**config.mk**
```make
export PLATFORM = asap7
export DESIGN_NAME = coso_config_search_flat
export DESIGN_NICKNAME = d
export VERILOG_FILES = /design/src/rtl/coso_config_search_if.sv /design/src/rtl/coso_config_search.sv /design/src/flat_wrapper.sv
export SDC_FILE = /design/constraint.sdc
export NUM_CORES = 1
export LEC_CHECK = 0
export BUFFER_PORTS_ARGS = -buffer_cell BUFx2_ASAP7_75t_R
export CORE_UTILIZATION = 58
export CORNER = TC
export DETAILED_ROUTE_END_ITERATION = 7
export GPL_ROUTABILITY_DRIVEN = 0
export PLACE_DENSITY = 0.82
export RECOVER_POWER = 100
export SLEW_MARGIN = 5
export SYNTH_ARGS = -nofsm -noshare
export SYNTH_HDL_FRONTEND = slang
export SYNTH_SLANG_ARGS = --single-unit
```
**constraint.sdc**
```tcl
# times in ps, capacitances in fF
create_clock -name clk -period 740 [get_ports clk]
set_clock_uncertainty 10 [all_clocks]
set_input_delay 37 -clock clk [delete_from_list [all_inputs] [get_ports clk]]
set_output_delay 37 -clock clk [all_outputs]
set_load 0.5 [all_outputs]
```
**src/rtl/coso_config_search_if.sv**
```systemverilog
// Coherent-sampler handshake bundle (CSCnt/CSReq/CSAck) between the sampler and
// the configuration search controller.
interface coso_config_search_if #(
  parameter int unsigned CSCntLength = 16
) ();
  logic [CSCntLength-1:0] CSCnt;
  logic                   CSReq;
  logic                   CSAck;

  modport master (output CSCnt, output CSReq, input CSAck);
  modport slave  (input CSCnt, input CSReq, output CSAck);
endinterface

```
**src/rtl/coso_config_search.sv**
```systemverilog
// COSO TRNG configuration search: scores every RO0/RO1 configuration over a window of
// coherent-sampler counts, first-fit or best-fit, and re-searches after sustained lock loss.
module coso_config_search #(
  parameter int unsigned CSCntLength  = 16,
  parameter int unsigned NBCheckbits  = 10,
  parameter int unsigned ROLength     = 3,
  parameter int unsigned NBSamplesLog = 4,
  parameter int unsigned LockLossMax  = 2
) (
  input  logic                      clk,
  input  logic                      rst,
  coso_config_search_if.slave       cs,
  input  logic                      start,
  input  logic                      mode,
  input  logic [NBCheckbits-1:0]    threshL,
  input  logic [NBCheckbits-1:0]    threshH,
  input  logic [NBSamplesLog:0]     samplesMin,
  output logic [2*ROLength-1:0]     RO0Sel,
  output logic [2*ROLength-1:0]     RO1Sel,
  output logic                      matched,
  output logic                      noFound,
  output logic                      busy,
  output logic [NBSamplesLog:0]     bestScore
);
  localparam int unsigned CW = 4 * ROLength;
  localparam int unsigned SW = NBSamplesLog + 1;
  localparam int unsigned LW = $clog2(LockLossMax + 1);

  localparam logic [1:0] IDLE   = 2'd0;
  localparam logic [1:0] SEARCH = 2'd1;
  localparam logic [1:0] LOCKED = 2'd2;
  localparam logic [1:0] FAILED = 2'd3;

  logic [1:0]              state_q, state_d;
  logic [CW-1:0]           cfg_q, cfg_d, best_cfg_q, best_cfg_d;
  logic [NBSamplesLog-1:0] smp_q, smp_d;
  logic [SW-1:0]           good_q, good_d, best_q, best_d;
  logic [LW-1:0]           loss_q, loss_d;
  logic                    ack_q, ack_d, matched_q, matched_d;
  logic                    nofound_q, nofound_d, busy_q, busy_d;
  logic [NBCheckbits-1:0]  thl_q, thl_d, thh_q, thh_d;
  logic [SW-1:0]           smin_q, smin_d;
  logic                    mode_q, mode_d;

  logic [NBCheckbits-1:0] top;
  logic                   cnt_unused;
  logic                   accept, active, win_end, is_good, last_cfg, better, relock;
  logic [SW-1:0]          score;

  assign top        = cs.CSCnt[CSCntLength-1 -: NBCheckbits];
  assign cnt_unused = ^cs.CSCnt;
  assign accept     = cs.CSReq & ~ack_q;
  assign active     = (state_q == SEARCH) || (state_q == LOCKED);
  assign win_end    = accept & active & (&smp_q);
  // An empty or inverted threshold range naturally yields no good samples.
  assign is_good    = (top >= thl_q) && (top < thh_q);
  assign score      = good_q + SW'(is_good);
  assign last_cfg   = &cfg_q;
  assign better     = score > best_q;

  always_comb begin
    state_d    = state_q;
    cfg_d      = cfg_q;
    best_cfg_d = best_cfg_q;
    smp_d      = smp_q;
    good_d     = good_q;
    best_d     = best_q;
    loss_d     = loss_q;
    matched_d  = matched_q;
    nofound_d  = nofound_q;
    busy_d     = busy_q;
    thl_d      = thl_q;
    thh_d      = thh_q;
    smin_d     = smin_q;
    mode_d     = mode_q;
    relock     = 1'b0;
    ack_d      = accept;

    if (accept && active) begin
      smp_d  = smp_q + 1'b1;
      good_d = win_end ? '0 : score;
    end

    if (win_end) begin
      case (state_q)
        SEARCH: begin
          if (!mode_q) begin
            if (better) best_d = score;
            if (score >= smin_q) begin
              state_d   = LOCKED;
              matched_d = 1'b1;
              busy_d    = 1'b0;
            end else if (last_cfg) begin
              state_d   = FAILED;
              nofound_d = 1'b1;
              busy_d    = 1'b0;
            end else begin
              cfg_d = cfg_q + 1'b1;
            end
          end else begin
            // Strict compare keeps the earliest configuration on ties.
            if (better) begin
              best_d     = score;
              best_cfg_d = cfg_q;
            end
            if (last_cfg) begin
              busy_d = 1'b0;
              if (best_d >= smin_q) begin
                cfg_d     = best_cfg_d;
                state_d   = LOCKED;
                matched_d = 1'b1;
              end else begin
                state_d   = FAILED;
                nofound_d = 1'b1;
              end
            end else begin
              cfg_d = cfg_q + 1'b1;
            end
          end
        end
        LOCKED: begin
          if (score < (smin_q >> 1)) begin
            if (loss_q + 1'b1 == LW'(LockLossMax)) relock = 1'b1;
            else loss_d = loss_q + 1'b1;
          end else begin
            loss_d = '0;
          end
        end
        default: ;
      endcase
    end

    if (start || relock) begin
      state_d    = SEARCH;
      cfg_d      = '0;
      best_cfg_d = '0;
      best_d     = '0;
      smp_d      = '0;
      good_d     = '0;
      loss_d     = '0;
      matched_d  = 1'b0;
      nofound_d  = 1'b0;
      busy_d     = 1'b1;
    end
    if (start) begin
      thl_d  = threshL;
      thh_d  = threshH;
      smin_d = samplesMin;
      mode_d = mode;
    end
  end

  always_ff @(posedge clk) begin
    if (rst) begin
      state_q    <= IDLE;
      cfg_q      <= '0;
      best_cfg_q <= '0;
      smp_q      <= '0;
      good_q     <= '0;
      best_q     <= '0;
      loss_q     <= '0;
      ack_q      <= 1'b0;
      matched_q  <= 1'b0;
      nofound_q  <= 1'b0;
      busy_q     <= 1'b0;
      thl_q      <= '0;
      thh_q      <= '0;
      smin_q     <= '0;
      mode_q     <= 1'b0;
    end else begin
      state_q    <= state_d;
      cfg_q      <= cfg_d;
      best_cfg_q <= best_cfg_d;
      smp_q      <= smp_d;
      good_q     <= good_d;
      best_q     <= best_d;
      loss_q     <= loss_d;
      ack_q      <= ack_d;
      matched_q  <= matched_d;
      nofound_q  <= nofound_d;
      busy_q     <= busy_d;
      thl_q      <= thl_d;
      thh_q      <= thh_d;
      smin_q     <= smin_d;
      mode_q     <= mode_d;
    end
  end

  assign cs.CSAck  = ack_q;
  assign RO0Sel    = cfg_q[2*ROLength-1:0];
  assign RO1Sel    = cfg_q[CW-1:2*ROLength];
  assign matched   = matched_q;
  assign noFound   = nofound_q;
  assign busy      = busy_q;
  assign bestScore = best_q;
endmodule

```
**src/flat_wrapper.sv**
```systemverilog
// flat-port wrapper written by rule: the top's interface ports become plain ports
module coso_config_search_flat 
#(
  parameter int unsigned CSCntLength  = 16,
  parameter int unsigned NBCheckbits  = 10,
  parameter int unsigned ROLength     = 3,
  parameter int unsigned NBSamplesLog = 4,
  parameter int unsigned LockLossMax  = 2
)
  (clk, rst, start, mode, threshL, threshH, samplesMin, RO0Sel, RO1Sel, matched, noFound, busy, bestScore, cs_CSCnt, cs_CSReq, cs_CSAck);
  coso_config_search_if #(.CSCntLength(CSCntLength)) cs_i ();
  input  logic clk;
  input  logic rst;
  input  logic start;
  input  logic mode;
  input  logic [NBCheckbits-1:0] threshL;
  input  logic [NBCheckbits-1:0] threshH;
  input  logic [NBSamplesLog:0] samplesMin;
  output logic [2*ROLength-1:0] RO0Sel;
  output logic [2*ROLength-1:0] RO1Sel;
  output logic matched;
  output logic noFound;
  output logic busy;
  output logic [NBSamplesLog:0] bestScore;
  input wire logic [$bits(cs_i.CSCnt)-1:0] cs_CSCnt;
  input wire logic [$bits(cs_i.CSReq)-1:0] cs_CSReq;
  output wire logic [$bits(cs_i.CSAck)-1:0] cs_CSAck;
  assign cs_i.CSCnt = cs_CSCnt;
  assign cs_i.CSReq = cs_CSReq;
  assign cs_CSAck = cs_i.CSAck;
  coso_config_search #(.CSCntLength(CSCntLength), .NBCheckbits(NBCheckbits), .ROLength(ROLength), .NBSamplesLog(NBSamplesLog), .LockLossMax(LockLossMax)) u_core (.clk(clk), .rst(rst), .cs(cs_i), .start(start), .mode(mode), .threshL(threshL), .threshH(threshH), .samplesMin(samplesMin), .RO0Sel(RO0Sel), .RO1Sel(RO1Sel), .matched(matched), .noFound(noFound), .busy(busy), .bestScore(bestScore));
endmodule
```
Yosys cells after proc, flatten, opt, wreduce, memory -nomap -nowiden

Cells that the tools add are included.

Register bits after elaboration: 72
Input port bits: 46

$add $sub $neg: 4
Magnitude comparators: 6
Eq/ne operators: 11
Mux-type cells: 41
Bitwise logic cells: 4
Reduce and logical (&&, ||, !) cells: 21

Operator list:

| kind                    | count |
|---|---|
| $mux W12                | 6 |
| $mux W5                 | 6 |
| $mux W1                 | 23 |
| $reduce_and A16 Y1      | 1 |
| $add A12 B1 Y12 const B | 1 |
| $mux W2                 | 6 |
| $reduce_and A12 Y1      | 1 |
| $reduce_and A4 Y1       | 3 |
| $ge A10 B10 Y1          | 1 |
| $ge A5 B5 Y1            | 2 |
| $lt A10 B10 Y1          | 1 |
| $ne A2 B2 Y1 const B    | 5 |
| $reduce_and A5 Y1       | 2 |
| $reduce_bool A2 Y1      | 4 |
| $reduce_and A3 Y1       | 2 |
| $add A5 B1 Y5           | 1 |
| $gt A5 B5 Y1            | 1 |
| $lt A5 B4 Y1            | 1 |
| $add A4 B1 Y4 const B   | 1 |
| $eq A2 B2 Y1 const B    | 2 |
| $ne A2 B1 Y1 const B    | 2 |
| $reduce_and A2 Y1       | 2 |
| $and A1 B1 Y1           | 3 |
| $ne A3 B3 Y1 const B    | 1 |
| other kinds (7)         | 9 |

Longest topological paths before layout

Gate-level depths: netlist (run 1).

Depth after elaboration: 15
Mapped depth: 14

Worst setup path before layout (run 1)

Ideal clock, no wire load.

Kind: register to register
From: reg u_core.thh_q[8]
To: reg u_core.matched_q, in the netlist u_core.matched
Data arrival time: 535.5 ps
Required time: 723.2 ps
Slack: 187.8 ps
Stages on the path, launching flop included: 15
Path buffers: 1
Period minus slack after synthesis: 552.2 ps
Cells stage by stage: DFFHQNx1 -> OA22x2 -> AO222x2 -> AO21x1 -> AO221x2 -> OR5x1 -> AND2x4 -> AO21x2 -> OR2x2 -> AO221x1 -> OA211x2 -> OA211x2 -> BUFx6f -> AO221x1 -> OA211x2

Longest elaborated chain between the ends: 11
Elaborated cells on any way between the ends: 19
Those cells by class: add/sub (1); order compare (5); eq/ne (1); mux (7); reduce/logical (5)

RTL lines:

| what                        | line                      | source |
|---|---|---|
| start: declaration          | coso_config_search.sv:41  | `logic [NBCheckbits-1:0] thl_q, thl_d, thh_q, thh_d;` |
| start signal: assignment    | coso_config_search.sv:183 | `thh_q <= thh_d;` |
| $lt A10 B10 Y1 *            | coso_config_search.sv:56  | `assign is_good = (top >= thl_q) && (top < thh_q);` |
| $logic_and A1 B1 Y1 *       | coso_config_search.sv:56  |  |
| $add A5 B1 Y5 *             | coso_config_search.sv:57  | `assign score = good_q + SW'(is_good);` |
| $gt A5 B5 Y1                | coso_config_search.sv:59  | `assign better = score > best_q;` |
| $mux W5                     | coso_config_search.sv:102 | `if (better) begin` |
| $mux W5                     | coso_config_search.sv:87  | `if (!mode_q) begin` |
| $mux W5                     | coso_config_search.sv:85  | `case (state_q)` |
| $mux W5                     | coso_config_search.sv:84  | `if (win_end) begin` |
| $ge A5 B5 Y1                | coso_config_search.sv:108 | `if (best_d >= smin_q) begin` |
| $ne A2 B2 Y1 (no line)      | n/a                       |  |
| $reduce_and A5 Y1 (no line) | n/a                       |  |
| end signal: assignment      | coso_config_search.sv:179 | `matched_q <= matched_d;` |
| end: declaration            | coso_config_search.sv:39  | `logic ack_q, ack_d, matched_q, matched_d;` |

Mark *: on every way between the ends. The rest lies on a longest branch, timed or not. The select of a mux whose other input is x is not followed.
A chain may end at the register's enable or synchronous reset.

Final worst setup path (run 1)

From: reg u_core.thh_q[3]
To: reg u_core.cfg_q[0]

Longest elaborated chain between the ends: 11
Elaborated cells on any way between the ends: 23
Those cells by class: add/sub (1); order compare (5); eq/ne (2); mux (11); reduce/logical (4)

RTL lines:

| what                        | line                      | source |
|---|---|---|
| $lt A10 B10 Y1 *            | coso_config_search.sv:56  |  |
| $logic_and A1 B1 Y1 *       | coso_config_search.sv:56  |  |
| $add A5 B1 Y5 *             | coso_config_search.sv:57  |  |
| $gt A5 B5 Y1                | coso_config_search.sv:59  |  |
| $mux W5                     | coso_config_search.sv:102 |  |
| $mux W5                     | coso_config_search.sv:87  |  |
| $mux W5                     | coso_config_search.sv:85  |  |
| $mux W5                     | coso_config_search.sv:84  |  |
| $ge A5 B5 Y1                | coso_config_search.sv:108 |  |
| $ne A2 B2 Y1 (no line)      | n/a                       |  |
| $reduce_and A5 Y1 (no line) | n/a                       |  |
| end signal: assignment      | coso_config_search.sv:172 | `cfg_q <= cfg_d;` |
| end: declaration            | coso_config_search.sv:35  | `logic [CW-1:0] cfg_q, cfg_d, best_cfg_q, best_cfg_d;` |

Marks and branches as above.

==> impl_results.md, run 1 <==
- Post_cts resized: 0
- Main synth FF type: DFFHQNx1
- Multi-input logic area: about 37 um2
- Sink Count: roughly 70
- Io pins: 67
- Worst slew margin: between 40% and 50%
- Reg-to-Reg Start: u_core.thh_q[3]
- Number of max-cap violations: 0
- Max Fclk: roughly 1500 MHz
- Syn Std Cell Area: between 60 and 70 um2
- Top cell type's share of synthesized area: between 30% and 40%
- Worst-path maximum fanout: 17
- FP Rows: 37
- Core area: ~100 um2
- Worst path slowest cell: DFFHQNx1
- Routed Antenna Nets: 0
- Vias in the first global route: 4523
- Post-synthesis xor/xnor area fraction: approximately 2.1%
- Post-synthesis async set-or-reset flop share: 0%
- Max-slew violations: 0
- Most common cell after layout, fill and taps aside: BUFx2
- DP HPWL: around 850 um
- Clock buffer count from CTS: 9
- Layout cell share with drive strength beyond 1: between 40% and 50%
- Cells after synthesis: approximately 480
- Hold Vio Cnt, Final: 0
- Via Count: 4914
- Number of synthesized register bits: 72
- Post-Route WL: 1.22 mm
- Most Frequent Cell on Critical Path: AO221x1
- CP Launch Point: u_core.thh_q[3]
- Slowest stage delay, CP: ~64 ps
- RSZ-0062 raised after global routing: no
- Adder-cell share of the synthesized area: 1.06%
- Main combinational cell family by area after synthesis: compound AO/OA/AOI/OAI gates
- Largest area contributor in the netlist: DFFHQNx1
- DRC viols: 0
- Part of the cycle the worst path needs: about nine tenths
- Final setup fails: 0
- Crit Path Category: register to register
- Minimum clock period: about 660 ps
- Storage element area: 21.0 um2
- Compound-Gate Fraction of Synth Area: about a third
- Req. time, crit path: roughly 790 ps
- Area Overhead vs Synth: 16.3%
- I/O Buffers: 60
- CTS max path bufs: 2
- Die X: between 10 and 15 um
- Gr ovfl total: 0
- Commonest cells after routing, fill and taps aside: 130 x BUFx2, 72 x DFFHQNx1, 56 x OA211x2
- Fin Hold WS: about 9.4 ps
- DR vias/cell: roughly 7.4
- Synth cell types: 41
- Mapped Nets: around 520
- Yosys warning total: 1
- TNS Setup: 0 ps
- DR pass1 iterations: 4
- Status: completed
- Worst-Margin Slew: between 150 and 200 ps
- Per-cell routed wire length: roughly 1.8 um
- WP data arrival: 709 ps
- Initial core utilization: about three fifths
- Chip Height: about 12 um
- Nets: 630
- Pin count of the biggest net entering global routing: 55
- Worst-path clk slew: about 34 ps
- Worst setup EP type: register
- TritonCTS clock tree: done
- GR Util All Layers: around a tenth
- Area contributors post-synth: DFFHQNx1 34%, OA211x2 11%, NAND2x1 7.2%
- Clock Latency Late Sink: 67 ps
- Fill cells: 511
- Simple logic cell fraction of the synthesized area: between 20% and 30%
- Critical Path Source Type: register
- Starting DRT DRC Count: about 140
- Antenna diodes: 0
- CP cell instances: OA22x2 > AO222x2 > AO21x1 > AO221x1 > OR5x1 > AND2x2 > AO21x1 > OAI21x1 > AO221x1 > AO221x1 > OA211x2 > OAI21x1 > OA211x2
- Synth Area per Inst: about 0.13 um2
- First-pass GRT wire length: about 2 mm
- H-tree depth: 3
- Pwr Density: roughly 3100 nW/um2
- HP Start: cs_CSReq
- Peak supply drop: around 1500 uV
- Leakage power: 64.3 nW
- Root buf cell: BUFx2
- Sequential share of the synthesized area: approximately a third
- Total die area: roughly 150 um2
- Worst hold path class: input port to register
[critical path: cells and delay by family, from the launching register on]
kind / cells / cell delay [ps]
flip-flops: 1 / 64
AO/OA/AOI/OAI: 11 / 476
AND/OR/NAND/NOR: 2 / 98
[power by group]
part / internal (mW) / switching [mW] / total [mW]
Clock: 0.0242 / 0.0381 / 0.0623
Combinational: 0.0222 / 0.0189 / 0.0412
Sequential: 0.117 / 0.00409 / 0.122
Total: 0.164 / 0.0611 / 0.225
[flip-flops by register name (all words and copies together) (netlist names), 2 cells and up]
name               cells
u_core.best_cfg_q     12
u_core.cfg_q          12
u_core.thh_q          10
u_core.thl_q          10
u_core.bestScore       5
u_core.good_q          5
u_core.smin_q          5
u_core.smp_q           4
u_core.loss_q          2
u_core.state_q         2
[final timing paths]
check                         end  slack (ps)  depth (start not counted)
setup reg to reg  u_core.cfg_q[0]          83                         13
setup / recovery  u_core.cfg_q[0]          83                         13
hold / removal    u_core.cs.CSAck           9                          4
hold reg to reg    u_core.noFound          43                          1
[per-stage QoR]
step	instance area [um2]	power, mW	setup slack [ps]	utilization, %	std cells
final	71.9	0.225	82.7	70.1	661
after global routing	71.9	0.231	71.6	70.1	661
after CTS	70.0	0.223	106	68.3	634
after detailed placement	66.6	0.162	112	65.0	590
after global placement	66.6	0.162	114	65.0	590
after floorplan	61.8	0.156	188	-	478
[synth_stat cells, types with 2 or more instances]
master    number
OA211x2       56
BUFx2         22
AOI21x1        8
MAJx2          5
OAI22x1        5
XNOR2x2        4
OR4x1          4
AO21x2         2
AOI221x1       2
AO222x2        3
AO221x1       10
OR3x1         28
AO22x1         4
AO31x2         3
AOI22x1        2
AND4x1         2
OA22x2         8
AO32x1         4
NOR2x1        12
OA222x2        2
AO21x1        17
XNOR2x1        2
INVx1         47
OA21x2        25
DFFHQNx1      72
NAND2x1       51
AND2x2        23
OAI21x1        9
AOI211x1       8
XOR2x2         2
AND3x1        10
OR2x2         17
[cell families after synthesis]
logic type | after synthesis
XOR/XNOR | 8
adder cells (fa/ha/maj) | 5
AO/OA/AOI/OAI | 173
AND/OR/NAND/NOR | 149
buffers and inverters | 71
flip-flops | 72
[repair_timing]
| action | 4_1_cts | 5_1_grt |
|---|---|---|
| setup buffers | 0 | 0 |
| hold endpoints to repair | 29 | 28 |
| hold buffers | 30 | 27 |
[metal layers]
metal / up-vias / GRT usage, % / part of all wire [%] / wire length [um]
M3: 264 / 19.6 / 49 / 600
M7: - / 0 / 0 / 0
M5: 0 / 3.34 / 4.2 / 51
M2: 2646 / 21.2 / 38 / 460
M1: 1945 / - / - / -
M6: 0 / 0 / 0 / 0
M4: 59 / 3.39 / 8.8 / 107
[cell type report]
class / count / area share (%)
repair buffers: 119 / 12.1
multi-input cells: 335 / 51.1
flip-flops and latches: 72 / 29.2
inverters: 47 / 2.88
clock buffers: 14 / 1.66
well taps: 74 / 3.00
Power figures use the tool's default switching activity.
==> inputs of run 2 (changes only) <==
--- a/config.mk
+++ b/config.mk
@@ -6,11 +6,11 @@
 export NUM_CORES = 1
 export LEC_CHECK = 0
 export BUFFER_PORTS_ARGS = -buffer_cell BUFx2_ASAP7_75t_R
-export CORE_UTILIZATION = 58
+export CORE_UTILIZATION = 51
 export CORNER = TC
 export DETAILED_ROUTE_END_ITERATION = 7
 export GPL_ROUTABILITY_DRIVEN = 0
-export PLACE_DENSITY = 0.82
+export PLACE_DENSITY = 0.74
 export RECOVER_POWER = 100
 export SLEW_MARGIN = 5
 export SYNTH_ARGS = -nofsm -noshare
==> impl_results.md, run 2 (synthesis results as in run 1) <==
- Post CTS Setup Buffer Count: 0 (unchanged)
- Gr ovfl total: 0 (unchanged)
- Minimum clock period: 660 ps (was 657 ps)
- H-tree depth: 3 (unchanged)
- Hold Buf Count CTS: 30 (unchanged)
- DP Area: 66.7 um2 (was 66.6 um2)
- Switching Share: 25.8% (was 27.2%)
- Total die area: 169 um2 (was 152 um2)
- Layout cell share with drive strength beyond 1: 46.3% (was 48.9%)
- Vias in the first global route: 4448 (was 4523)
- DRC viols: 0 (unchanged)
- Via Count: 4767 (was 4914)
- DR vias/cell: 7.44 (was 7.43)
- Worst-path clk slew: 24 ps (was 34 ps)
- Path depth of the worst reg2reg path: 13 (unchanged)
- Worst path slowest cell: DFFHQNx1 (unchanged)
- Routed Antenna Nets: 0 (unchanged)
- GR Util All Layers: 9.21% (was 9.71%)
- CTS max path bufs: 2 (unchanged)
- Most common cell after layout, fill and taps aside: BUFx2 (unchanged)
- HP Start: threshH[2] (was cs_CSReq)
- Most Frequent Cell on Critical Path: AO221x1 (unchanged)
- Final std cell area, no fill: 70.9 um2 (was 71.9 um2)
- Clock Latency Late Sink: 64 ps (was 67 ps)
- Post-Route WL: 1.23 mm (was 1.22 mm)
- Slowest stage delay, CP: 67 ps (was 64 ps)
- Worst hold path class: input port to register (unchanged)
- Clock Power Share: 36.6% (was 27.7%)
- Hold Vio Cnt, Final: 0 (unchanged)
- Net Switching: 0.0654 mW (was 0.0611 mW)
- Failing checks: max-slew violations
- Starting DRT DRC Count: 146 (was 141)
- Chip Height: 13.0 um (was 12.3 um)
- Core area: 118 um2 (was 102 um2)
- Antenna diodes: 0 (unchanged)
- Per-cell routed wire length: 1.92 um (was 1.85 um)
- Die X: 13.0 um (was 12.3 um)
- Max-slew violations: 55 (was 0)
- Critical Path Source Type: register (unchanged)
- DP HPWL: 875 um (was 849 um)
- TNS Setup: 0 ps (unchanged)
- Pwr Density: 3580 nW/um2 (was 3130 nW/um2)
- FP Rows: 40 (was 37)
- Pin count of the biggest net entering global routing: 55 (unchanged)
- Final setup fails: 0 (unchanged)
- Fin util: 59.9% (was 70.1%)
- Reg-to-Reg Start: u_core.thh_q[8] (was u_core.thh_q[3])
- Sink Count: 72 (unchanged)
- Part of the cycle the worst path needs: 89.2% (was 88.8%)
- Io pins: 67 (unchanged)
- Peak supply drop: 1750 uV (was 1530 uV)
- Commonest cells after routing, fill and taps aside: 91 x BUFx2, 72 x DFFHQNx1, 56 x OA211x2 (was 130 x BUFx2, 72 x DFFHQNx1, 56 x OA211x2)
- Worst-Margin Slew: 421 ps (was 168 ps)
- Fill cells: 613 (was 511)
- Cells after DPL: 595 (was 590)
- Root buf cell: BUFx4 (was BUFx2)
- Largest registers: u_core.best_cfg_q (12), u_core.cfg_q (12) (unchanged)
- Nets: 602 (was 630)
- DR pass1 iterations: 4 (unchanged)
- Logic gate share of total power: 15.4% (was 18.3%)
- RSZ-0062 raised after global routing: no (unchanged)
- Worst setup EP type: register (unchanged)
- Fin Hold WS: 8.25 ps (was 9.44 ps)
- Area Overhead vs Synth: 14.7% (was 16.3%)
- Initial core utilization: 52.2% (was 60.3%)
- Post_cts resized: 0 (unchanged)
- WP data arrival: 708 ps (was 709 ps)
- Clock buffer count from CTS: 9 (unchanged)
- Internal power: 0.188 mW (was 0.164 mW)
- Hold path cells: 3 (was 4)
- Worst-path maximum fanout: 18 (was 17)
- I/O Buffers: 60 (unchanged)
- Status: complete, but fails checks (was completed)
- Leakage power: 63.8 nW (was 64.3 nW)
- Max Fclk: 1520 MHz (about the same)
- Flop pwr share: 48.0% (was 54.0%)
- First-pass GRT wire length: 2.01 mm (was 1.95 mm)
- Reg-to-Reg End: u_core.cfg_q[0] (unchanged)
- Worst Hold Path EP: u_core.thh_q[2] (was u_core.cs.CSAck)
- Non-Filler Instances: 641 (was 661)
- Req. time, crit path: 789 ps (was 792 ps)
- Flop2flop setup slack: 80 ps (was 83 ps)
- CP cell instances: OA22x2 > AO222x2 > AO21x1 > AO221x1 > OR5x1 > AND2x2 > AO21x1 > OAI21x1 > AO221x1 > AO221x1 > OA211x2 > OAI21x1 > OA211x2 (unchanged)
- Number of max-cap violations: 0 (unchanged)
- Crit Path Category: register to register (unchanged)
- TritonCTS clock tree: done (unchanged)
- Worst slew margin: -31.7% (was 47.4%)
-- run 2: changes by cell type in the layout (fill, tap and decap cells not counted), sizes merged --
cell / change
BUF: -28
INV: +2
-- run 2: worst max-delay path by stage --
stage,startpoint,end,cells past startpoint
floorplan,u_core.thh_q[8],u_core.matched,14
global placement,u_core.thh_q[8],u_core.cfg_q[0],13
detailed placement,u_core.thh_q[9],u_core.cfg_q[0],12
CTS,u_core.thh_q[3],u_core.cfg_q[0],13
global route,u_core.thh_q[6],u_core.cfg_q[0],13
finish,u_core.thh_q[8],u_core.cfg_q[0],13
-- run 2: final cells by class --
class / instances / area [um2] / share of cell area [%]
Sequential cell: 72 / 21.0 / 29.6
Timing Repair Buffer: 91 / 6.63 / 9.36
Clock buffer: 14 / 1.91 / 2.70
Multi-Input combinational cell: 335 / 36.8 / 51.9
Inverter: 47 / 2.06 / 2.90
Tap cell: 80 / 2.33 / 3.29
Clock inverter: 2 / 0.175 / 0.247
-- run 2: power by group through the flow --
stage | clock network (mW) | logic [mW] | registers (mW)
finish | 0.0926 | 0.0391 | 0.122
global route | 0.0975 | 0.0409 | 0.122
CTS | 0.0936 | 0.0388 | 0.122
detailed placement | 0 | 0.0360 | 0.126
global placement | 0 | 0.0357 | 0.126
floorplan | 0 | 0.0298 | 0.126
-- run 2: layer usage --
metal  wire, um  vias to the layer above  track usage [%]
M7            0                        -                0
M5           39                        0             3.09
M4          116                       40             3.47
M3          585                      251             17.6
M2          487                     2586             21.1
M6            0                        0                0
M1            -                     1890                -
-- run 2: worst max-delay path: cells and delay by family, from the launching register on --
family | cells | cell delay, ps
AO/OA/AOI/OAI | 11 | 474
AND/OR/NAND/NOR | 2 | 97
flip-flops | 1 | 67
-- run 2: through the flow --
| step | setup WS, ps | total power, mW |
|---|---|---|
| floorplan | 188 | 0.156 |
| global placement | 112 | 0.162 |
| detailed placement | 107 | 0.162 |
| CTS | 100 | 0.254 |
| global route | 58.5 | 0.260 |
| finish | 80.2 | 0.253 |
==> inputs of run 3 (changes only) <==
--- a/config.mk
+++ b/config.mk
@@ -5,12 +5,15 @@
 export SDC_FILE = /design/constraint.sdc
 export NUM_CORES = 1
 export LEC_CHECK = 0
+export ABC_AREA = 1
 export BUFFER_PORTS_ARGS = -buffer_cell BUFx2_ASAP7_75t_R
+export CAP_MARGIN = 10
 export CORE_UTILIZATION = 51
 export CORNER = TC
+export CTS_BUF_LIST = BUFx4_ASAP7_75t_R BUFx8_ASAP7_75t_R BUFx16f_ASAP7_75t_R
 export DETAILED_ROUTE_END_ITERATION = 7
 export GPL_ROUTABILITY_DRIVEN = 0
-export PLACE_DENSITY = 0.74
+export PLACE_DENSITY = 0.73
 export RECOVER_POWER = 100
 export SLEW_MARGIN = 5
 export SYNTH_ARGS = -nofsm -noshare
==> impl_results.md, run 3 <==
- Minimum clock period: 687 ps (was 660 ps)
- Via Count: 5336 (was 4767)
- Clock Power Share: 33.2% (was 36.6%)
- Main synth FF type: DFFHQNx1 (unchanged)
- Post_cts resized: 0 (unchanged)
- Root buf cell: BUFx4 (unchanged)
- GR Util All Layers: 8.77% (was 9.21%)
- Area contributors post-synth: DFFHQNx1 28%, NOR2x1 9.7%, NAND2x1 7.9% (was DFFHQNx1 34%, OA211x2 11%, NAND2x1 7.2%)
- Critical Path Source Type: register (unchanged)
- Worst-path clk slew: 24 ps (about the same)
- Peak supply drop: 1130 uV (was 1750 uV)
- Post-synthesis xor/xnor area fraction: 2.38% (was 2.12%)
- Crit Path Category: register to register (unchanged)
- Pwr Density: 3220 nW/um2 (was 3580 nW/um2)
- Multi-input logic area: 46.6 um2 (was 36.8 um2)
- Hold Vio Cnt, Final: 0 (unchanged)
- Post-Route WL: 1.36 mm (was 1.23 mm)
- Commonest cells after routing, fill and taps aside: 99 x BUFx2, 83 x NOR2x1, 72 x INVx1, 72 x DFFHQNx1, 68 x NAND2x1 (was 91 x BUFx2, 72 x DFFHQNx1, 56 x OA211x2)
- Worst-Margin Slew: 184 ps (was 421 ps)
- HP Start: samplesMin[2] (was threshH[2])
- Largest registers: u_core.best_cfg_q (12), u_core.cfg_q (12) (unchanged)
- Synth cell types: 32 (was 41)
- Internal power: 0.188 mW (about the same)
- Final setup fails: 0 (unchanged)
- Clock buffer count from CTS: 9 (unchanged)
- Path depth of the worst reg2reg path: 20 (was 13)
- DP HPWL: 1.00 mm (was 875 um)
- Core area: 142 um2 (was 118 um2)
- Total die area: 198 um2 (was 169 um2)
- Flop2flop setup slack: 53 ps (was 80 ps)
- TritonCTS clock tree: done (unchanged)
- Post-synthesis async set-or-reset flop share: 0% (unchanged)
- Fin Hold WS: 1.15 ps (was 8.25 ps)
- Number of synthesized register bits: 72 (unchanged)
- Syn Std Cell Area: 74.2 um2 (was 61.8 um2)
- Per-cell routed wire length: 1.71 um (was 1.92 um)
- Chip Height: 14.1 um (was 13.0 um)
- Logic gate share of total power: 21.1% (was 15.4%)
- Area Overhead vs Synth: 11.7% (was 14.7%)
- TNS Setup: 0 ps (unchanged)
- FP Rows: 44 (was 40)
- Status: completed (was complete, but fails checks)
- Vias in the first global route: 5196 (was 4448)
- Layout cell share with drive strength beyond 1: 29.7% (was 46.3%)
- I/O Buffers: 60 (unchanged)
- Initial core utilization: 52.1% (was 52.2%)
- First-pass GRT wire length: 2.26 mm (was 2.01 mm)
- DRC viols: 0 (unchanged)
- Pin count of the biggest net entering global routing: 47 (was 55)
- Mapped Nets: 668 (was 524)
- Worst-path maximum fanout: 14 (was 18)
- Adder-cell share of the synthesized area: 0.177% (was 1.06%)
- Fill cells: 762 (was 613)
- Reg-to-Reg End: u_core.cfg_q[11] (was u_core.cfg_q[0])
- Gr ovfl total: 0 (unchanged)
- Main combinational cell family by area after synthesis: simple AND/OR/NAND/NOR gates (was compound AO/OA/AOI/OAI gates)
- Worst Hold Path EP: u_core.smin_q[2] (was u_core.thh_q[2])
- Synth Area per Inst: 0.119 um2 (was 0.129 um2)
- DR pass1 iterations: 3 (was 4)
- Most common cell after layout, fill and taps aside: BUFx2 (unchanged)
- Flop pwr share: 45.7% (was 48.0%)
- H-tree depth: 3 (unchanged)
- Worst slew margin: 42.3% (was -31.7%)
- Nets: 747 (was 602)
- RSZ-0062 raised after global routing: no (unchanged)
- Net Switching: 0.0794 mW (was 0.0654 mW)
- Largest area contributor in the netlist: DFFHQNx1 (unchanged)
- Die X: 14.1 um (was 13.0 um)
- Max Fclk: 1450 MHz (was 1520 MHz)
- Part of the cycle the worst path needs: 92.9% (was 89.2%)
- Cells after synthesis: 622 (was 478)
- Compound-Gate Fraction of Synth Area: 27.2% (was 35.1%)
- Routed Antenna Nets: 0 (unchanged)
- Worst setup EP type: register (unchanged)
- Io pins: 67 (unchanged)
- Switching Share: 29.7% (was 25.8%)
- Number of max-cap violations: 0 (unchanged)
- Req. time, crit path: 790 ps (was 789 ps)
- Starting DRT DRC Count: 92 (was 146)
- Top cell type's share of synthesized area: 28.3% (was 34.0%)
- Clock Latency Late Sink: 66 ps (was 64 ps)
- Antenna diodes: 0 (unchanged)
- Simple logic cell fraction of the synthesized area: 33.4% (was 21.4%)
- Max-slew violations: 0 (was 55)
- Leakage power: 71.9 nW (was 63.8 nW)
- Worst hold path class: input port to register (unchanged)
- Storage element area: 21.0 um2 (unchanged)
- DR vias/cell: 6.72 (was 7.44)
- Sink Count: 72 (unchanged)
- Power, Total: 0.267 mW (was 0.253 mW)
- Synth cell count leaders: 82 x NOR2x1, 72 x DFFHQNx1, 68 x INVx1, 67 x NAND2x1, 42 x AO21x1 (was 72 x DFFHQNx1, 56 x OA211x2, 51 x NAND2x1, 47 x INVx1, 28 x OR3x1)
- CTS max path bufs: 2 (unchanged)
- Hold path cells: 3 (unchanged)
- WP data arrival: 737 ps (was 708 ps)
- Sequential share of the synthesized area: 28.3% (was 34.0%)
- Yosys warning total: 1 (unchanged)
- Top-count cell post-synth: NOR2x1 (was DFFHQNx1)
- Reg-to-Reg Start: u_core.thh_q[9] (was u_core.thh_q[8])
run 3: routing by layer:
metal,track usage (%),wire length (um),vias up
M4,2.73,90,39
M1,-,-,2208
M5,2.53,37,0
M7,0,0,-
M6,0,0,0
M3,18.7,694,197
M2,18.4,536,2892
run 3: through the flow:
stage	utilization (%)	instance area [um2]	setup slack, ps	cells
3_3_place_gp	55.1	78.5	94.8	741
3_5_place_dp	55.1	78.5	84.9	741
2_1_floorplan	-	74.2	209	622
5_1_grt	58.2	82.9	25.8	794
4_1_cts	58.2	82.9	77.8	790
6_report	58.2	82.9	52.5	794
run 3: worst max-delay path: stages (launching register included):
cell      delay [ps]
DFFHQNx1          77
NOR2x1            29
NOR2x1            20
NAND2x1           14
NOR3x1            17
AOI21x1           15
NAND3x1           60
NOR3x2            45
NAND2x2           25
NAND2x2           19
NOR2x1            22
INVx2             15
OAI21x1           37
NOR2x1            41
NOR2x1            23
AOI21x1           24
NAND2x2           24
NOR2x2            15
OAI21x1           78
AND3x1            50
NOR2x1            11
run 3: what timing repair did:
item                                   4_1_cts  5_1_grt
setup buffers                                0        0
hold buffers                                33        4
endpoints found under the hold margin       28        4
run 3: final cells by class:
class	instances	area share (%)
Clock buffer	13	2.13
Clock inverter	3	0.281
Inverter	75	4.01
Multi-Input combinational cell	442	56.2
Sequential cell	72	25.3
Tap cell	88	3.10
Timing Repair Buffer	101	8.92
run 3: worst max path at each step:
stage / end / cells after the start / start
floorplan: u_core.cfg_q[1] / 21 / u_core.thl_q[3]
global placement: u_core.cfg_q[11] / 19 / u_core.thl_q[3]
global route: u_core.cfg_q[11] / 20 / u_core.thl_q[6]
CTS: u_core.cfg_q[11] / 19 / u_core.thl_q[3]
detailed placement: u_core.cfg_q[11] / 18 / u_core.thh_q[9]
finish: u_core.cfg_q[11] / 20 / u_core.thh_q[9]
run 3: cells by family after synthesis:
logic type	count (synthesis)
AOI/OAI and AO/OA	183
DFF	72
adders and majority gates	1
buffers and inverters	108
xor gates and xnor gates	11
and+or+nand+nor	247
run 3: power groups by stage:
stage	Combinational [mW]	Sequential, mW	Clock, mW
floorplan	0.0497	0.125	0
global placement	0.0529	0.127	0
detailed placement	0.0537	0.127	0
CTS	0.0567	0.122	0.0892
global route	0.0595	0.122	0.0932
finish	0.0564	0.122	0.0887
